`config.mk`:
```
export PLATFORM = ihp-sg13g2
export DESIGN_NAME = joypad_p1_reg
export DESIGN_NICKNAME = d
export VERILOG_FILES = /design/src/rtl/joypad_p1_reg_pkg.sv /design/src/rtl/FFD_POSEDGE_SYNCRONOUS_RESET.sv /design/src/rtl/joypad_debounce.sv /design/src/rtl/joypad_p1_reg.sv
export SDC_FILE = /design/constraint.sdc
export NUM_CORES = 1
export LEC_CHECK = 0
export BUFFER_PORTS_ARGS = -buffer_cell sg13g2_buf_2
export CORE_UTILIZATION = 44
export CTS_CLUSTER_SIZE = 8
export DETAILED_ROUTE_END_ITERATION = 12
export PLACE_DENSITY_LB_ADDON = 0.15
export REMOVE_ABC_BUFFERS = 1
export SYNTH_ARGS = -nofsm -noshare
export SYNTH_HDL_FRONTEND = slang
export SYNTH_SLANG_ARGS = --single-unit
```
`constraint.sdc`:
```
create_clock -name Clock -period 2.5 [get_ports Clock]
set_input_delay 0.75 -clock Clock [delete_from_list [all_inputs] [get_ports Clock]]
set_output_delay 0.75 -clock Clock [all_outputs]
set_load 0.02 [all_outputs]
```
`src/rtl/joypad_p1_reg_pkg.sv`:
```
// Shared constants and helpers for the P1/JOYP joypad register.
// Row-select encodings are values of the select register (active-low row enables).
package joypad_p1_reg_pkg;

  localparam logic [15:0] JOYP_ADDR_DFLT = 16'hFF00;

  localparam int BTN_RIGHT = 0;
  localparam int BTN_DOWN  = 3;
  localparam int BTN_A     = 4;
  localparam int BTN_START = 7;

  localparam logic [1:0] SEL_DIR  = 2'b10;
  localparam logic [1:0] SEL_ACT  = 2'b01;
  localparam logic [1:0] SEL_BOTH = 2'b00;

  typedef enum logic {
    DB_STABLE   = 1'b0,
    DB_CHANGING = 1'b1
  } db_state_e;

  function automatic logic [3:0] row_mux(input logic [1:0] sel,
                                         input logic [3:0] dir_row,
                                         input logic [3:0] act_row);
    logic [3:0] row;
    case (sel)
      SEL_DIR:  row = dir_row;
      SEL_ACT:  row = act_row;
      SEL_BOTH: row = dir_row & act_row;
      default:  row = 4'hF;
    endcase
    return row;
  endfunction

endpackage

```
`src/rtl/FFD_POSEDGE_SYNCRONOUS_RESET.sv`:
```
// Generic enabled D flip-flop bank with synchronous active-high reset.
module FFD_POSEDGE_SYNCRONOUS_RESET #(
  parameter int              SIZE        = 8,
  parameter logic [SIZE-1:0] RESET_VALUE = '0
) (
  input  logic            Clock,
  input  logic            Reset,
  input  logic            Enable,
  input  logic [SIZE-1:0] D,
  output logic [SIZE-1:0] Q
);

  // Storage with reset priority over enable
  always_ff @(posedge Clock) begin
    if (Reset) begin
      Q <= RESET_VALUE;
    end else if (Enable) begin
      Q <= D;
    end else begin
      Q <= Q;
    end
  end

endmodule

```
`src/rtl/joypad_debounce.sv`:
```
// Single-button debouncer: a change on the synchronized input is accepted
// only after it has persisted for DEBOUNCE_CYCLES consecutive cycles.
module joypad_debounce
  import joypad_p1_reg_pkg::*;
#(
  parameter int DEBOUNCE_CYCLES = 16
) (
  input  logic Clock,
  input  logic Reset,
  input  logic iSync,
  output logic oDebounced
);

  localparam int              CW       = $clog2(DEBOUNCE_CYCLES + 1);
  localparam logic [CW-1:0] CNT_DONE = CW'(DEBOUNCE_CYCLES);

  db_state_e       state_q, state_d;
  logic [CW-1:0]   cnt_q, cnt_d, cnt_inc;
  logic            deb_q, deb_d;

  // The count includes the current mismatching cycle, so acceptance happens
  // on the edge that sees the DEBOUNCE_CYCLES-th consecutive mismatch.
  always_comb begin
    state_d = state_q;
    cnt_d   = cnt_q;
    deb_d   = deb_q;
    cnt_inc = (state_q == DB_CHANGING) ? cnt_q + CW'(1) : CW'(1);
    if (iSync == deb_q) begin
      state_d = DB_STABLE;
      cnt_d   = '0;
    end else if (cnt_inc == CNT_DONE) begin
      deb_d   = iSync;
      state_d = DB_STABLE;
      cnt_d   = '0;
    end else begin
      state_d = DB_CHANGING;
      cnt_d   = cnt_inc;
    end
  end

  always_ff @(posedge Clock) begin
    if (Reset) begin
      state_q <= DB_STABLE;
      cnt_q   <= '0;
      deb_q   <= 1'b1;
    end else begin
      state_q <= state_d;
      cnt_q   <= cnt_d;
      deb_q   <= deb_d;
    end
  end

  assign oDebounced = deb_q;

endmodule

```
`src/rtl/joypad_p1_reg.sv`:
```
// P1/JOYP register: synchronizes and debounces the buttons, muxes the
// selected row onto the CPU read port and raises IRQ on selected falling edges.
module joypad_p1_reg
  import joypad_p1_reg_pkg::*;
#(
  parameter int          DEBOUNCE_CYCLES = 16,
  parameter logic [15:0] JOYP_ADDR       = JOYP_ADDR_DFLT
) (
  input  logic        Clock,
  input  logic        Reset,
  input  logic [7:0]  iButtons,
  input  logic [15:0] iAddr,
  input  logic        iWe,
  input  logic        iRe,
  input  logic [7:0]  iData,
  output logic [7:0]  oData,
  output logic        oIRQ,
  input  logic        iIRQAck
);

  logic [7:0] sync1_s, sync2_s, deb_s;
  logic [1:0] sel_q, sel_d;
  logic [3:0] nibble_s, nibble_prev_q;
  logic       irq_q, irq_d, fall_s, wr_hit_s, rd_hit_s;
  logic [7:0] rdata_q, rdata_d;
  logic       data_unused;

  FFD_POSEDGE_SYNCRONOUS_RESET #(.SIZE(8), .RESET_VALUE(8'hFF)) u_sync1 (
    .Clock(Clock), .Reset(Reset), .Enable(1'b1), .D(iButtons), .Q(sync1_s)
  );

  FFD_POSEDGE_SYNCRONOUS_RESET #(.SIZE(8), .RESET_VALUE(8'hFF)) u_sync2 (
    .Clock(Clock), .Reset(Reset), .Enable(1'b1), .D(sync1_s), .Q(sync2_s)
  );

  for (genvar i = 0; i < 8; i++) begin : g_deb
    joypad_debounce #(.DEBOUNCE_CYCLES(DEBOUNCE_CYCLES)) u_deb (
      .Clock(Clock), .Reset(Reset), .iSync(sync2_s[i]), .oDebounced(deb_s[i])
    );
  end

  assign data_unused = ^{iData[7:6], iData[3:0]};

  // A new falling edge outranks a same-cycle acknowledge so no press is lost.
  always_comb begin
    wr_hit_s = iWe && (iAddr == JOYP_ADDR);
    rd_hit_s = iRe && (iAddr == JOYP_ADDR);
    sel_d    = wr_hit_s ? iData[5:4] : sel_q;
    nibble_s = row_mux(sel_q, deb_s[BTN_DOWN:BTN_RIGHT], deb_s[BTN_START:BTN_A]);
    fall_s   = |(nibble_prev_q & ~nibble_s);
    if (fall_s) begin
      irq_d = 1'b1;
    end else if (iIRQAck) begin
      irq_d = 1'b0;
    end else begin
      irq_d = irq_q;
    end
    rdata_d = rd_hit_s ? {2'b11, sel_q, nibble_s} : 8'hFF;
  end

  always_ff @(posedge Clock) begin
    if (Reset) begin
      sel_q         <= 2'b11;
      nibble_prev_q <= 4'hF;
      irq_q         <= 1'b0;
      rdata_q       <= 8'hFF;
    end else begin
      sel_q         <= sel_d;
      nibble_prev_q <= nibble_s;
      irq_q         <= irq_d;
      rdata_q       <= rdata_d;
    end
  end

  assign oData = rdata_q;
  assign oIRQ  = irq_q;

endmodule
```
==> impl_metrics.json, run 1 <==
{
  "outcome": "complete, but fails checks",
  "violations": "max-fanout violations",
  "grt_pass1_vias": 2479,
  "fmax_ghz": 0.689,
  "cts_tree": "done",
  "ys.flop_type": "dfrbpq_1",
  "yosys-top-cells-count": "85 x dfrbpq_1, 33 x or2_1, 25 x nor2_1",
  "synth_compound_area_share_pct": 1.08,
  "firstDrtPassIters": 3,
  "cp_data_required_time_ns": 2.70,
  "antenna_cells": 0,
  "clk_latency_ns": 0.33,
  "clock-sinks": 85,
  "critPathKind": "in -> reg",
  "cp-end-kind": "flip-flop",
  "drt-initial-drc-count": 71,
  "fin_area_um2": 7960,
  "fin_cells": 466,
  "area_delta_synth_final_pct": 21.6,
  "cts.reportedPaths.clkPinSlew_ns": 0.03,
  "synthMuxAreaShare_pct": 2.77,
  "seq_area_um2": 4160,
  "synth_area_per_cell_um2": 20.8,
  "cts_root_buffer": "buf_4",
  "post-cts-setup-buffers": 0,
  "min_path_type": "reg -> reg",
  "die_x_um": 157,
  "antenna_found_initial": 0,
  "place.gp.congestion": 0.574,
  "core_um2": 14200,
  "postSynthCellCount": 315,
  "cts_hold_buf": 0,
  "num_vias": 2244,
  "io_pins": 46,
  "clock_skew_ns": 0.00373,
  "multiInputGateArea_um2": 2280,
  "synth_xor_area_share_pct": 7.09,
  "ant_nets": 0,
  "port-buffer-count": 37,
  "netlist_area_um2": 6550,
  "synth_comb_area_leader": "simple AND/OR/NAND/NOR gates",
  "power_leakage_uw": 0.424,
  "hpwl_um": 6580,
  "crit_arrival_ns": 1.65,
  "die_area_um2": 24700,
  "max_cap_viol_count": 0,
  "synth_cell_types": 25,
  "hold_viol": 0,
  "synth_most_common_cell": "dfrbpq_1",
  "max-vdd-ir-drop_uv": 3980,
  "worstSetupStartpointType": "primary input",
  "yosysTopAreaCellShare_pct": 63.6,
  "wirelength_um": 8730,
  "cellPowerDensity_nw_per_um2": 338,
  "grt_max_degree": 17,
  "max-clock-path-buffers": 2,
  "htree_num_levels": 4,
  "rows": 31,
  "dp.cells": 438,
  "setup_viol": 0,
  "cts_buffers": 17,
  "viasPerCell": 4.82,
  "placed_cell_area_um2": 7510,
  "track_usage_pct": 5.23,
  "synth_area_leader_cell": "dfrbpq_1",
  "grt_pass1_wl_um": 14500,
  "drive_gt1_share_pct": 12.4,
  "slew_violations": 0,
  "worst_slack_ns": 1.05,
  "power.total_uw": 2690,
  "cts.repair.resized": 0,
  "wl_per_cell_um": 18.7,
  "ys_warn_count": 1,
  "place_ws_ns": 0.674,
  "initial_core_util_pct": 46.0,
  "nNetsFinal": 494,
  "layout_min_cycle_time_ns": 1.45,
  "drc": 0,
  "period_share_pct": 58.1,
  "synth_area_leaders": "dfrbpq_1 64%, or2_1 4.6%, xnor2_1 4.4%",
  "cp_max_fo": 6,
  "ys_seq_area_share_pct": 63.6,
  "tightest_slew_ns": 0.371,
  "rsz0062_at_grt": "no",
  "grt_overflow": 0,
  "finalSetupTns_ns": 0,
  "drv_fanout": 1,
  "die_h_um": 157,
  "relSlewSlack_pct": 85.2,
  "tap_cells": 0,
  "synth_seq_cells": 85,
  "fill_cells": 779,
  "synth-simple-area-share_pct": 23.9
}
## worst max-delay path: stages
cell and delay (ns):
buf_2 0.06, nor4_2 0.14, nand4_1 0.21, nor4_2 0.36
nand2b_1 0.13
## final cells by class
type | count | share of cell area, %
flip-flops and latches | 85 | 52.3
tie cells | 87 | 7.93
clock buffers | 17 | 4.92
clock inverters | 11 | 0.752
repair buffers | 44 | 4.88
inverters | 9 | 0.615
multi-input cells | 213 | 28.6
## cells by family (layout without fill, tap and decap cells)
group | count (synthesis) | after routing
compound gates | 7 | 7
xor+xnor | 32 | 32
buf+inv | 16 | 81
flops | 85 | 85
mux | 10 | 10
other cells | 1 | 87
simple gates | 164 | 164
## per-layer routing
layer,up-vias,global-route usage (%),routed length (um)
Metal1,1324,-,-
Metal2,918,12.7,4970
Metal3,2,8.64,3750
Metal4,0,0,5
Metal5,-,0,0
## path summary, 6_finish.rpt
kind | start | slack [ns] | to | cells after the start
worst max-delay path | iAddr[2] | 1.05 | oData[4] | 5
worst min-delay path | g_deb[2].u_deb.cnt_q[4] | 0.27 | g_deb[2].u_deb.cnt_q[4] | 1
worst max register to register | g_deb[7].u_deb.cnt_q[0] | 1.54 | g_deb[7].u_deb.oDebounced | 4
worst min register to register | g_deb[2].u_deb.cnt_q[4] | 0.27 | g_deb[2].u_deb.cnt_q[4] | 1
## cell usage in the layout, fill, tap and decap left out, types with 9 or more instances in the layout
cell	n
nand2_1	21
nand3_1	16
buf_8	16
or2_1	33
and4_1	9
mux2_1	10
and2_1	20
tiehi	87
dfrbpq_1	85
nor2_1	25
buf_2	38
xnor2_1	20
xor2_1	12
inv_1	20
## metrics by stage
| stage | hold slack (ns) | utilization (%) |
|---|---|---|
| detailed placement | 0.264 | 52.8 |
| global route | 0.286 | 56.0 |
| CTS | 0.274 | 56.0 |
| global placement | 0.262 | 52.8 |
| finish | 0.271 | 56.0 |
| floorplan | 0.252 | - |
## where the power goes
part           switching [uW]  internal (uW)  total, uW
Clock                     345            495        840
Combinational            34.0           24.8       58.8
Sequential               7.50           1790       1800
## flip-flops by register name, indices dropped and copies added (netlist names)
signal	count
g_deb.u_deb.cnt_q	40
g_deb.u_deb.oDebounced	8
g_deb.u_deb.state_q	8
nibble_prev_q	4
oData	6
oIRQ	1
sel_q	2
u_sync1.Q	8
u_sync2.Q	8
No activity file was read; power rests on OpenSTA's default activity.
==> inputs of run 2 (changes only) <==
==> constraint.sdc (replaced) <==
create_clock -name Clock -period 1.48 [get_ports Clock]
set_input_delay 0.444 -clock Clock [delete_from_list [all_inputs] [get_ports Clock]]
set_output_delay 0.444 -clock Clock [all_outputs]
set_load 0.02 [all_outputs]
==> run 2 against run 1 <==
Effect of this change: the run still ends with max-fanout violations unresolved; cell area is 0.50% higher; final cell count increased by 0.64%; power rose by 69%; worst hold slack improved by 0.0011 ns; wire length is 1.9% lower; core utilization up 0.28 points; sequential share of layout area down 0.26 points; critical path type is now reg -> out; critical endpoint is now oIRQ; largest cell class unchanged; largest power group unchanged.
==> impl_metrics.json, run 2 (synthesized netlist as in run 1, its figures left out) <==
{
  "dr_wl_metal3_um": 3530,
  "initial_core_util_pct": 46.0,
  "final_common_cell": "tiehi",
  "power_switching_share_pct": 14.6,
  "crit_slowest_cell": "dfrbpq_1",
  "wl_per_cell_um": 18.3,
  "regMostFlops": "g_deb.u_deb.cnt_q",
  "clockPowerShare_pct": 31.4,
  "area_delta_synth_final_pct": 22.2,
  "fill_cells": 779,
  "hold_viol": 0,
  "critPathKind": "reg -> out",
  "crit_chain": "buf_2",
  "cts_root_buffer": "buf_4",
  "cp-end-kind": "output pin",
  "antenna_cells": 0,
  "min_path_type": "reg -> reg",
  "nNetsFinal": 497,
  "cp_max_fo": 2,
  "crit_arrival_ns": 0.64,
  "fmax_ghz": 0.926,
  "die_x_um": 157,
  "cts_buffers": 17,
  "track_usage_pct": 5.25,
  "grt_pass1_vias": 2437,
  "grt_overflow": 0,
  "violations": "max-fanout violations",
  "drive_gt1_share_pct": 12.8,
  "final_cell_mix": "87 x tiehi, 85 x dfrbpq_1, 39 x buf_2",
  "max-vdd-ir-drop_uv": 13100,
  "multiInputGateArea_um2": 2280,
  "io_pins": 46,
  "critPathTopFamily": "flip-flops",
  "dp.cells": 441,
  "die_area_um2": 24700,
  "firstDrtPassIters": 4,
  "max-clock-path-buffers": 2,
  "r2r_slack_ns": 0.53,
  "cts.repair.resized": 0,
  "wl_metal2_um": 4980,
  "grt_max_degree": 17,
  "pwr-share-comb_pct": 2.2,
  "tightest_slew_ns": 0.192,
  "wirelength_um": 8560,
  "largest_register_ffs": 40,
  "place.gp.congestion": 0.574,
  "finalSetupTns_ns": 0,
  "clock-sinks": 85,
  "clock_skew_ns": 0.00360,
  "seq_area_um2": 4160,
  "ant_nets": 0,
  "viasPerCell": 4.69,
  "rsz0062_at_grt": "no",
  "relSlewSlack_pct": 92.4,
  "pwr-share-seq_pct": 66.4,
  "cp_data_required_time_ns": 1.04,
  "htree_num_levels": 4,
  "fin_cells": 469,
  "outcome": "complete, but fails checks",
  "critPathBufInv": 1,
  "cts_tree": "done",
  "rows": 31,
  "cellPowerDensity_nw_per_um2": 571,
  "cts.reportedPaths.clkPinSlew_ns": 0.03,
  "p_int_uw": 3900,
  "clk_latency_ns": 0.33,
  "drt-initial-drc-count": 66,
  "drv_fanout": 1,
  "slowest_delay_ns": 0.19,
  "grt_pass1_wl_um": 14400,
  "core_um2": 14200,
  "cts_hold_buf": 0,
  "worstSetupStartpointType": "flip-flop",
  "drc": 0,
  "period_share_pct": 73.0,
  "layout_min_cycle_time_ns": 1.08,
  "die_h_um": 157,
  "antenna_found_initial": 0,
  "max_cap_viol_count": 0,
  "hpwl_um": 6440,
  "metal4_length_um": 49,
  "port-buffer-count": 37,
  "num_vias": 2201,
  "post-cts-setup-buffers": 0,
  "slew_violations": 0,
  "power.switching_uw": 665,
  "power_leakage_uw": 0.423,
  "setup_viol": 0,
  "tap_cells": 0
}
==> run 2: power groups by stage <==
stage	clock network, uW	logic (uW)	registers [uW]
4_1_cts	1470	100	3030
5_1_grt	1570	118	3030
6_report	1430	102	3030
3_3_place_gp	0	97.9	3060
3_5_place_dp	0	99.8	3060
2_1_floorplan	0	51.0	3060
==> run 2: area by class of cell <==
| class | instances | area share [%] |
|---|---|---|
| Clock buffer | 17 | 4.90 |
| Clock inverter | 11 | 0.748 |
| Inverter | 9 | 0.612 |
| Multi-Input combinational cell | 213 | 28.5 |
| Sequential cell | 85 | 52.0 |
| Tie cell | 87 | 7.89 |
| Timing Repair Buffer | 47 | 5.35 |
==> run 2: path summary, 6_finish.rpt <==
check | depth (start not counted) | end | startpoint
setup / recovery | 1 | oIRQ | oIRQ
hold / removal | 1 | g_deb[2].u_deb.cnt_q[4] | g_deb[2].u_deb.cnt_q[4]
setup reg to reg | 4 | g_deb[7].u_deb.oDebounced | g_deb[7].u_deb.cnt_q[0]
hold reg to reg | 1 | g_deb[2].u_deb.cnt_q[4] | g_deb[2].u_deb.cnt_q[4]
==> run 2: through the flow <==
step | hold WS, ns | setup WS (ns) | cell area (um2) | total power, uW | utilization [%]
2_1_floorplan | 0.252 | 0.282 | 7120 | 3110 | -
3_3_place_gp | 0.262 | 0.132 | 7550 | 3160 | 53.1
3_5_place_dp | 0.263 | 0.0780 | 7550 | 3160 | 53.1
4_1_cts | 0.259 | 0.373 | 8000 | 4610 | 56.2
5_1_grt | 0.234 | 0.325 | 8000 | 4720 | 56.2
6_report | 0.272 | 0.400 | 8000 | 4570 | 56.2
==> run 2: layer usage <==
metal | global-route usage, % | vias up | part of all wire [%]
Metal5 | 0 | - | 0
Metal4 | 0 | 0 | 0.57
Metal3 | 7.96 | 7 | 41
Metal2 | 13.6 | 861 | 58
Metal1 | - | 1333 | -
